==> config.mk <==
export PLATFORM = ihp-sg13g2
export DESIGN_NAME = approx_err_monitor
export DESIGN_NICKNAME = d
export VERILOG_FILES = /design/src/rtl/approx_eval_pkg.sv /design/src/rtl/approx_err_datapath.sv /design/src/rtl/approx_err_monitor.sv
export SDC_FILE = /design/constraint.sdc
export NUM_CORES = 1
export LEC_CHECK = 0
export ABC_AREA = 1
export BUFFER_PORTS_ARGS = -buffer_cell sg13g2_buf_4
export CAP_MARGIN = 20
export CORE_MARGIN = 20
export CORE_UTILIZATION = 45
export CTS_CLUSTER_SIZE = 5
export DETAILED_ROUTE_END_ITERATION = 6
export PLACE_DENSITY = 0.74
export SLEW_MARGIN = 20
export SYNTH_ARGS = -nofsm -noshare
export SYNTH_HDL_FRONTEND = slang
export SYNTH_SLANG_ARGS = --single-unit
==> constraint.sdc <==
create_clock -name clk -period 3.5 [get_ports clk]
set_input_delay 0.525 -clock clk [delete_from_list [all_inputs] [get_ports clk]]
set_output_delay 0.525 -clock clk [all_outputs]
set_load 0.03 [all_outputs]
==> src/rtl/approx_eval_pkg.sv <==
// Shared state encoding, sizing defaults and abs-difference helper for the adder error monitor.
package approx_eval_pkg;

    typedef enum logic [1:0] {IDLE, RUN, DRAIN, DONE} state_t;

    localparam int DRAIN_CYCLES = 2;
    localparam int DEF_WIDTH    = 16;
    localparam int DEF_CNT_W    = 16;
    localparam int ABS_MAX_W    = 64;

    // Callers zero-extend into the wide form and truncate the result back.
    function automatic logic [ABS_MAX_W-1:0] abs_diff(input logic [ABS_MAX_W-1:0] x,
                                                      input logic [ABS_MAX_W-1:0] y);
        return (x >= y) ? (x - y) : (y - x);
    endfunction

endpackage

==> src/rtl/approx_err_datapath.sv <==
// Exact-sum / abs-error pipeline plus statistic accumulators (sum_sq_err with APPROX_ERR_MSE_EN).
// Latency: 2 cycles from accepted triple to updated statistics.
// Backpressure: none; every valid beat is absorbed, one per cycle.
module approx_err_datapath
    import approx_eval_pkg::*;
#(
    parameter int WIDTH = DEF_WIDTH,
    parameter int CNT_W = DEF_CNT_W,
    parameter int ACC_W = WIDTH + 1 + CNT_W
) (
    input  logic             clk,
    input  logic             rst,
    input  logic             clear,
    input  logic             valid,
    input  logic [WIDTH-1:0] a,
    input  logic [WIDTH-1:0] b,
    input  logic [WIDTH:0]   approx,
    output logic [CNT_W-1:0] sample_cnt,
    output logic [CNT_W-1:0] err_cnt,
    output logic [ACC_W-1:0] sum_abs_err,
    output logic [WIDTH:0]   max_abs_err
`ifdef APPROX_ERR_MSE_EN
    ,
    output logic [2*(WIDTH+1)+CNT_W-1:0] sum_sq_err
`endif
);

    logic           s1_valid;
    logic [WIDTH:0] s1_exact;
    logic [WIDTH:0] s1_approx;
    logic [WIDTH:0] d;

    assign d = (WIDTH+1)'(abs_diff(ABS_MAX_W'(s1_exact), ABS_MAX_W'(s1_approx)));

    always_ff @(posedge clk) begin
        if (rst) begin
            s1_valid  <= 1'b0;
            s1_exact  <= '0;
            s1_approx <= '0;
        end else begin
            s1_valid <= valid;
            if (valid) begin
                s1_exact  <= {1'b0, a} + {1'b0, b};
                s1_approx <= approx;
            end
        end
    end

    // clear only arrives in IDLE/DONE, when the pipeline is already empty.
    always_ff @(posedge clk) begin
        if (rst || clear) begin
            sample_cnt  <= '0;
            err_cnt     <= '0;
            sum_abs_err <= '0;
            max_abs_err <= '0;
        end else if (s1_valid) begin
            sample_cnt  <= sample_cnt + CNT_W'(1);
            err_cnt     <= err_cnt + CNT_W'(d != '0);
            sum_abs_err <= sum_abs_err + ACC_W'(d);
            if (d > max_abs_err)
                max_abs_err <= d;
        end
    end

`ifdef APPROX_ERR_MSE_EN
    localparam int SQ_W = 2*(WIDTH+1) + CNT_W;

    always_ff @(posedge clk) begin
        if (rst || clear)
            sum_sq_err <= '0;
        else if (s1_valid)
            sum_sq_err <= sum_sq_err + SQ_W'(d) * SQ_W'(d);
    end
`endif

endmodule

==> src/rtl/approx_err_monitor.sv <==
// Error-statistic collector for an approximate adder; APPROX_ERR_MSE_EN adds sum_sq_err.
// Latency: stats settle 2 cycles after the last transfer; done one cycle after that.
// Backpressure: in_ready high only in RUN; beats offered while low are dropped.
module approx_err_monitor
    import approx_eval_pkg::*;
#(
    parameter int WIDTH = DEF_WIDTH,
    parameter int CNT_W = DEF_CNT_W,
    parameter int ACC_W = WIDTH + 1 + CNT_W
) (
    input  logic             clk,
    input  logic             rst,
    input  logic             start,
    input  logic [CNT_W-1:0] num_samples,
    input  logic             in_valid,
    output logic             in_ready,
    input  logic [WIDTH-1:0] in_a,
    input  logic [WIDTH-1:0] in_b,
    input  logic [WIDTH:0]   in_approx,
    output logic             busy,
    output logic             done,
    output logic [CNT_W-1:0] sample_cnt,
    output logic [CNT_W-1:0] err_cnt,
    output logic [ACC_W-1:0] sum_abs_err,
    output logic [WIDTH:0]   max_abs_err
`ifdef APPROX_ERR_MSE_EN
    ,
    output logic [2*(WIDTH+1)+CNT_W-1:0] sum_sq_err
`endif
);

    state_t           state;
    logic [CNT_W-1:0] target;
    logic [CNT_W-1:0] acc_cnt;
    logic [1:0]       drain_cnt;
    logic             xfer;
    logic             clear;

    assign xfer  = in_valid & in_ready;
    assign clear = start & ((state == IDLE) | (state == DONE));

    always_ff @(posedge clk) begin
        if (rst) begin
            state     <= IDLE;
            in_ready  <= 1'b0;
            busy      <= 1'b0;
            done      <= 1'b0;
            target    <= '0;
            acc_cnt   <= '0;
            drain_cnt <= '0;
        end else begin
            case (state)
                IDLE, DONE: begin
                    if (start) begin
                        acc_cnt <= '0;
                        if (num_samples != '0) begin
                            target   <= num_samples;
                            state    <= RUN;
                            in_ready <= 1'b1;
                            busy     <= 1'b1;
                            done     <= 1'b0;
                        end else begin
                            state <= DONE;
                            done  <= 1'b1;
                        end
                    end
                end
                RUN: begin
                    if (xfer) begin
                        acc_cnt <= acc_cnt + CNT_W'(1);
                        if (acc_cnt + CNT_W'(1) == target) begin
                            state     <= DRAIN;
                            in_ready  <= 1'b0;
                            drain_cnt <= 2'(DRAIN_CYCLES - 1);
                        end
                    end
                end
                DRAIN: begin
                    if (drain_cnt == '0) begin
                        state <= DONE;
                        busy  <= 1'b0;
                        done  <= 1'b1;
                    end else begin
                        drain_cnt <= drain_cnt - 2'd1;
                    end
                end
                default: state <= IDLE;
            endcase
        end
    end

    approx_err_datapath #(
        .WIDTH(WIDTH),
        .CNT_W(CNT_W),
        .ACC_W(ACC_W)
    ) u_datapath (
        .clk        (clk),
        .rst        (rst),
        .clear      (clear),
        .valid      (xfer),
        .a          (in_a),
        .b          (in_b),
        .approx     (in_approx),
        .sample_cnt (sample_cnt),
        .err_cnt    (err_cnt),
        .sum_abs_err(sum_abs_err),
        .max_abs_err(max_abs_err)
`ifdef APPROX_ERR_MSE_EN
        ,
        .sum_sq_err (sum_sq_err)
`endif
    );

endmodule

==> flow_summary.toml, run 1 <==
[global_routing]
grt.total_usage_pct = 8.30
grt_max_degree = 17
first_global_vias = 9278
grt_pass1_wl_um = 57200
grt-ovfl-total = 0
antenna_found_initial = 0

[cells_and_area]
synthToLayoutAreaGrowth_pct = 28.2
nets = 1804
multi_input_comb_area_um2 = 8610
diodes = 0
seqCellArea_um2 = 7640
fillCellCount = 2129
fin_util_pct = 59.7
final_area_um2 = 22900
fin_cells = 1737
drive_gt1_share_pct = 16.7

[job]
drv_cap = 0

[setup_path]
startpoint_type = "flop"
cp.arrival_ps = 3500
worstSetupEndpointType = "flop"
regToRegSetupSlack_ps = 250
crit_fanout = 7
critical-path-slowest-cell = "dfrbpq_1"
critPathKind = "flop to flop"
slowest_delay_ps = 210
crit_required_ps = 3750
crit_top_cell = "nand2_2"

[pwr]
p_sw_uw = 1860
powerDensity_nw_per_um2 = 285
vdd_ir_drop_max_mv = 9.05
p_clk_share_pct = 30.1
cellLeakagePower_uw = 1.10
pwr-share-comb_pct = 29.4
total_power_uw = 6510
p_int_uw = 4650
p_seq_share_pct = 40.5
switching_share_pct = 28.6

[sta]
tns_ps = 0
fmax_ghz = 0.307
worstMarginPinSlew_ps = 362
drv_fanout = 1
finalClockSkew_ps = 7.24
relSlewSlack_pct = 85.6
fin_crit_sh_pct = 93.0
period_minus_slack_ps = 3250
slew_viol_final = 0
setup_violations = 0
hold_violations = 0

[die]
pin_count = 154
start_util_pct = 46.5
fp.dieW_um = 239
rows = 51
fp.coreArea_um2 = 38300
die_h_um = 239
die_area_um2 = 57100
n_tap_cell = 0

[synth]
netlist_area_um2 = 17800
yosys.area.top_type = "dfrbpq_1"
synthesis.instances = 1356
ys_ff_latch = 156
synth_top_area_share_pct = 42.9
yosysMostFrequentCell = "inv_1"
yosysSeqAreaShare_pct = 42.9
ys_types = 34
synth_area_leaders = "dfrbpq_1 43%, nand2_1 7.3%, a21oi_1 6.9%"
dominantRegCellSynth = "dfrbpq_1"
ys_warn_count = 1
synth_area_per_cell_um2 = 13.1
netlist_top_cells_count = "207 x inv_1, 180 x nand2_1, 166 x nor2_1, 156 x dfrbpq_1, 135 x a21oi_1"

[clock_network]
cts_max_level = 5
cts_buffers = 49
clock_latency_ps = 370
cts.sinks = 156
cts_buffer_depth = 3
clkTransAtPathRegs_ps = 20
cts_tree = "done"
cts_hold_buf = 0
cts-root-buf = "buf_8"

[drt]
wl_metal3_um = 16700
top_layer = "Metal5"
antenna_left = 0
routed_wl_um = 36000
first_iter_violations = 460
drc_errors = 0
vias_per_cell = 5.26
wl_metal2_um = 18600
wl_per_cell_um = 20.7
vias = 9144
dr.pass1.iters = 4
wl_metal4_um = 687

[place]
dpl_cell_area_um2 = 21300
io_buffers = 153
dp_hpwl_um = 29400
finalWeightedCongestion = 0.552
dp_cells = 1680

[min_path]
hp-class = "flop to flop"

[status]
violations = "fanout limit"
status = "finished, violations left"
[placed cells by master, fill, tap and decap left out, drive strengths merged]
cell,count
a22oi,29
buf,263
nor2b,22
a21o,7
tiehi,156
o21ai,118
nand2,219
nor2,182
nand3,28
or2,7
nand4,9
xor2,24
dfrbpq,156
nor4,11
nand2b,19
xnor2,61
a21oi,137
mux2,3
nand3b,1
and2,8
nor3,47
a221oi,2
inv,228
[worst max-delay path: cells and delay by family, from the launching register on]
family	cells	cell delay (ps)
flip-flops	1	210
buffers and inverters	3	300
multiplexers	1	200
AO/OA/AOI/OAI	1	100
XOR/XNOR	1	210
AND/OR/NAND/NOR	31	2120
[path summary, 6_finish.rpt]
| path | startpoint | to | depth (start not counted) |
|---|---|---|---|
| worst max register to register | u_datapath.s1_exact[4] | u_datapath.sum_abs_err[28] | 37 |
| worst min-delay path | drain_cnt[1] | drain_cnt[1] | 2 |
| worst max-delay path | u_datapath.s1_exact[4] | u_datapath.sum_abs_err[28] | 37 |
| worst min register to register | drain_cnt[1] | drain_cnt[1] | 2 |
[cell type report]
type / count / area share (%)
flip-flops and latches: 156 / 33.4
multi-input cells: 934 / 37.7
repair buffers: 214 / 11.8
tie cells: 156 / 4.95
clock buffers: 49 / 6.58
inverters: 224 / 5.49
clock inverters: 4 / 0.0953
[power by group through the flow]
| stage | sequential [µW] | combinational, µW | clock (µW) |
|---|---|---|---|
| after floorplan | 2670 | 1420 | 0 |
| after global routing | 2650 | 2150 | 2070 |
| after detailed placement | 2660 | 1890 | 0 |
| final | 2640 | 1910 | 1960 |
| after CTS | 2640 | 1900 | 1990 |
| after global placement | 2660 | 1860 | 0 |
[sequential cells by signal, indices dropped and copies added (netlist names), 2 cells and up]
signal,count
state,2
u_datapath.s1_exact,17
u_datapath.err_cnt,16
u_datapath.s1_approx,17
target,16
u_datapath.max_abs_err,17
acc_cnt,16
u_datapath.sum_abs_err,33
drain_cnt,2
u_datapath.sample_cnt,16
[cell families after synthesis]
kind of cell,Yosys count,share of synthesized area (%)
XOR/XNOR,85,6.92
AND/OR/NAND/NOR,553,25.6
multiplexers,3,0.316
AO/OA/AOI/OAI,293,15.5
flip-flops,156,42.9
buffers and inverters,265,8.83
other,1,0.0407
[what timing repair did]
action / CTS / global route
setup buffers: 0 / 4
gates resized for setup: 0 / 6
setup endpoints to repair: 0 / 27
[per-stage QoR]
stage / hold slack, ps / setup slack [ps]
floorplan: 258 / 724
global placement: 278 / 337
detailed placement: 277 / 167
CTS: 284 / 154
global route: 299 / -40.1
finish: 286 / 245
[metal layers]
layer	up-vias	track usage, %
Metal2	3957	20.0
Metal1	5041	-
Metal4	4	0
Metal3	142	13.8
Metal5	-	0
Power figures use the tool's default switching activity.
==> run 2, diff against run 1 <==
CORE_UTILIZATION = 50   (was 45)
PLACE_DENSITY = 0.8   (was 0.74)
==> run 2 against run 1 <==
Cell area increased by 0.88%. Combinational power increased by 4%. The run still ends with fanout limit unresolved. Worst hold slack got worse by 6.3 ps. Global-route usage increased by 0.79 points. Sequential share of layout area decreased by 0.30 points. Critical path type unchanged. Flip-flop and latch count unchanged. Total power increased by 1.2%. Utilization increased by 6.3 points. Clock skew increased by 0.50 ps. Highest routed layer is now Metal4. Non-clock buffer count increased by 27. Fmax decreased by 0.86%. Critical endpoint unchanged.
==> flow_summary.toml, run 2 (same netlist as run 1, synthesis figures left out) <==
[cells_and_area]
nets = 1831
multi_input_comb_area_um2 = 8620
final_cell_mix = "211 x inv_1, 178 x nand2_1, 163 x nor2_1"
final_common_cell = "inv_1"
regMostFlops = "u_datapath.sum_abs_err"
final_area_um2 = 23100
fillCellCount = 1759
synthToLayoutAreaGrowth_pct = 29.4
diodes = 0
seqCellArea_um2 = 7640
largest_register_ffs = 33
drive_gt1_share_pct = 16.6

[setup_path]
regToRegSetupSlack_ps = 220
worstSetupEndpointType = "flop"
critPathKind = "flop to flop"
cp.arrival_ps = 3530
crit_path_end = "u_datapath.sum_abs_err[28]"
crit_required_ps = 3750
crit_fanout = 6
r2r_start = "u_datapath.s1_approx[7]"
regToRegEndpoint = "u_datapath.sum_abs_err[28]"
startpoint_type = "flop"
slowest_delay_ps = 240
crit_top_cell = "nand2_2"
crit_start = "u_datapath.s1_approx[7]"
worstRegToRegCells = 36
critical-path-slowest-cell = "xnor2_1"

[place]
io_buffers = 153
dpl_cell_area_um2 = 21200
dp_hpwl_um = 28900
finalWeightedCongestion = 0.544

[drt]
antenna_left = 0
wl_per_cell_um = 20.5
drc_errors = 0
dr.pass1.iters = 5
vias_per_cell = 5.30
vias = 9348
routed_wl_um = 36200
first_iter_violations = 468

[sta]
fin_crit_sh_pct = 93.8
worstMarginPinSlew_ps = 426
relSlewSlack_pct = 83.0
tns_ps = 0
period_minus_slack_ps = 3280
hold_violations = 0
finalClockSkew_ps = 7.75
drv_fanout = 1
holdWs_ps = 280
slew_viol_final = 0
fmax_ghz = 0.305
setup_violations = 0

[clock_network]
cts_hold_buf = 0
clock_latency_ps = 370
cts.sinks = 156
clkTransAtPathRegs_ps = 20
cts_buffer_depth = 3
cts_buffers = 49
cts-root-buf = "buf_8"
cts_tree = "done"
cts_max_level = 5

[status]
violations = "fanout limit"
status = "finished, violations left"

[global_routing]
antenna_found_initial = 0
grt_max_degree = 17
grt-ovfl-total = 0
grt_pass1_wl_um = 56700
first_global_vias = 9244
grt.total_usage_pct = 9.09

[min_path]
hp-class = "flop to flop"
worstHoldPathCells = 2

[pwr]
p_sw_uw = 1910
powerDensity_nw_per_um2 = 286
p_clk_share_pct = 29.8
pwr-share-comb_pct = 30.1
cellLeakagePower_uw = 0.895
switching_share_pct = 28.9
p_int_uw = 4690
total_power_uw = 6590
vdd_ir_drop_max_mv = 10.7
p_seq_share_pct = 40.0

[job]
drv_cap = 0

[die]
n_tap_cell = 0
start_util_pct = 51.0
die_area_um2 = 52400
fp.coreArea_um2 = 34900
die_h_um = 229
pin_count = 154
fp.dieW_um = 229
rows = 49
[run 2: changes by cell type in the layout (fill, tap and decap cells not counted), sizes merged]
cell,delta
buf,+27
[run 2: through the flow]
step	cells	util [%]	setup slack [ps]
detailed placement	1676	60.8	165
finish	1764	66.0	217
global route	1764	66.0	-108
floorplan	1511	-	724
CTS	1729	65.1	169
global placement	1676	60.8	296
[run 2: how the worst min path moves through the flow]
stage / from / end / slack, ps
after floorplan: drain_cnt[1] / drain_cnt[1] / 260
after CTS: drain_cnt[1] / drain_cnt[1] / 280
after global routing: rst / busy / 290
after global placement: drain_cnt[1] / drain_cnt[1] / 270
final: drain_cnt[1] / drain_cnt[1] / 280
after detailed placement: drain_cnt[1] / drain_cnt[1] / 270
[run 2: critical path, delay by kind of cell, from the launching register on]
kind / cells / cell delay, ps
flops: 1 / 210
simple gates: 30 / 2200
mux: 1 / 210
compound gates: 1 / 120
buf+inv: 3 / 210
xor+xnor: 1 / 240
[run 2: final cells by class]
cell class / count / share of cell area [%]
Clock buffer: 49 / 6.52
Clock inverter: 4 / 0.0944
Sequential cell: 156 / 33.1
Multi-Input combinational cell: 934 / 37.4
Timing Repair Buffer: 241 / 12.5
Inverter: 224 / 5.44
Tie cell: 156 / 4.91
[run 2: routing by layer]
metal	global-route usage [%]	vias up	wire, µm
Metal3	15.1	185	16400
Metal2	21.9	4050	18800
Metal5	0	-	0
Metal4	0.0590	0	1050
Metal1	-	5113	-
[run 2: power groups by stage]
stage	combinational, µW	clock (µW)	sequential [µW]
floorplan	1420	0	2670
global placement	1830	0	2660
detailed placement	1860	0	2660
CTS	1880	1990	2640
global route	2180	2070	2650
finish	1990	1970	2640
[run 2: repair_timing]
| action | CTS | global route |
|---|---|---|
| resized for setup | 0 | 12 |
| setup endpoints to repair | 0 | 29 |
| setup buffers | 0 | 35 |
==> run 3, diff against run 2 <==
PLACE_DENSITY = 0.73   (was 0.8)
SKIP_LAST_GASP = 1   (was default)
SLEW_MARGIN = 30   (was 20)
==> run 3 against run 2 <==
The flow still finishes with violations (fanout limit). Cell count shrank 0.96%. Cell area shrank 0.63%. Worst hold slack gained 16 ps. Setup slack gained 62 ps. Routed wire length shrank 2.8%. Non-clock buffer count shrank 17. Count of clock-buffer cells in the layout is the same. First-iteration DRC count shrank 29%. Register-to-register slack gained 60 ps. Sequential share of layout area grew 0.22 points. Utilization shrank 0.42 points. Critical path type unchanged.
==> flow_summary.toml, run 3 (same netlist as run 1, synthesis figures left out) <==
[status]
status = "finished, violations left"
violations = "fanout limit"

[sta]
period_minus_slack_ps = 3220
fin_crit_sh_pct = 92.0
fmax_ghz = 0.310
drv_fanout = 1
setup_violations = 0
slew_viol_final = 0
hold_violations = 0
relSlewSlack_pct = 83.4
tns_ps = 0
final.setup.worst_slack_ps = 279
finalClockSkew_ps = 5.87
worstMarginPinSlew_ps = 415
holdWs_ps = 296

[die]
die_area_um2 = 52400
n_tap_cell = 0
start_util_pct = 51.0
fp.coreArea_um2 = 34900
rows = 49
fp.dieW_um = 229
pin_count = 154
die_h_um = 229

[cells_and_area]
regMostFlops = "u_datapath.sum_abs_err"
nets = 1814
diodes = 0
drive_gt1_share_pct = 16.7
final_common_cell = "inv_1"
largest_register_ffs = 33
final_cell_mix = "210 x inv_1, 180 x nand2_1, 164 x nor2_1"
synthToLayoutAreaGrowth_pct = 28.6
fin_cells = 1747

[global_routing]
first_global_vias = 9294
grt.total_usage_pct = 8.90
grt_pass1_wl_um = 55500
gr-usage-metal2_pct = 20.5
grt_max_degree = 17
use_metal4_pct = 0
grt-ovfl-total = 0
busiest_layer = "Metal2"
antenna_found_initial = 0
grt_use_metal3_pct = 15.6

[place]
dp_slack_ps = 215
dp_hpwl_um = 28800
dp_cells = 1678
finalWeightedCongestion = 0.552
io_buffers = 153

[pwr]
powerDensity_nw_per_um2 = 287
cellLeakagePower_uw = 0.881
total_power_uw = 6570
vdd_ir_drop_max_mv = 8.38

[clock_network]
cts_buffer_depth = 3
clkTransAtPathRegs_ps = 30
clock_latency_ps = 370
cts_buffers = 49
cts_max_level = 5
cts.sinks = 156
cts-root-buf = "buf_8"
cts_tree = "done"

[drt]
dr.pass1.iters = 4
antenna_left = 0
vias = 9179
routed_wl_um = 35200
first_iter_violations = 330
drc_errors = 0
vias_per_cell = 5.25
wl_per_cell_um = 20.2

[setup_path]
critPathKind = "flop to flop"
crit_required_ps = 3740
slowest_delay_ps = 230
crit_top_cell = "nand2_2"
worstSetupEndpointType = "flop"
critical-path-slowest-cell = "nor3_2"
crit_start = "u_datapath.s1_exact[4]"
r2r_start = "u_datapath.s1_exact[4]"
crit_fanout = 5
cp.arrival_ps = 3460
startpoint_type = "flop"

[min_path]
hold_start = "u_datapath.sample_cnt[15]"
hp-class = "flop to flop"

[job]
drv_cap = 0
-- run 3: power by group --
group / total, µW / switching, µW / internal, µW
Clock: 1970 / 610 / 1360
Sequential: 2640 / 55.9 / 2580
Combinational: 1970 / 1220 / 751
Total: 6570 / 1880 / 4690
-- run 3: layer usage --
metal,wire (µm),up-vias
Metal5,0,-
Metal3,16800,136
Metal2,17800,3971
Metal4,680,0
Metal1,-,5072
-- run 3: metrics by stage --
| stage | utilization, % | instance area [µm²] |
|---|---|---|
| after global placement | 60.8 | 21300 |
| after detailed placement | 60.8 | 21300 |
| after CTS | 65.2 | 22800 |
| after floorplan | - | 18900 |
| after global routing | 65.6 | 22900 |
| final | 65.6 | 22900 |
-- run 3: worst paths after layout --
check	to	slack (ps)	cells after the start
worst max-delay path	u_datapath.sum_abs_err[28]	280	39
worst min-delay path	u_datapath.sample_cnt[15]	300	1
worst max register to register	u_datapath.sum_abs_err[28]	280	39
worst min register to register	u_datapath.sample_cnt[15]	300	1
-- run 3: timing repair --
action / 4_1_cts / 5_1_grt
endpoints found under the setup margin: 0 / 21
gates resized for setup: 0 / 7
setup buffers: 0 / 16
hold buffers: 0 / 0
-- run 3: layout make-up --
| cell class | count | area [µm²] |
|---|---|---|
| fillers | 1871 | 12000 |
| multi-input cells | 934 | 8610 |
| flip-flops and latches | 156 | 7640 |
| repair buffers | 224 | 2750 |
| clock buffers | 49 | 1500 |
| inverters | 224 | 1260 |
| tie cells | 156 | 1130 |
| clock inverters | 4 | 21.8 |
-- run 3: worst max-delay path, delay by kind of cell, from the launching register on --
kind            cells  cell delay (ps)
compound gates      1               60
xor+xnor            1              110
buf+inv             2              230
flops               1              200
simple gates       35             2500
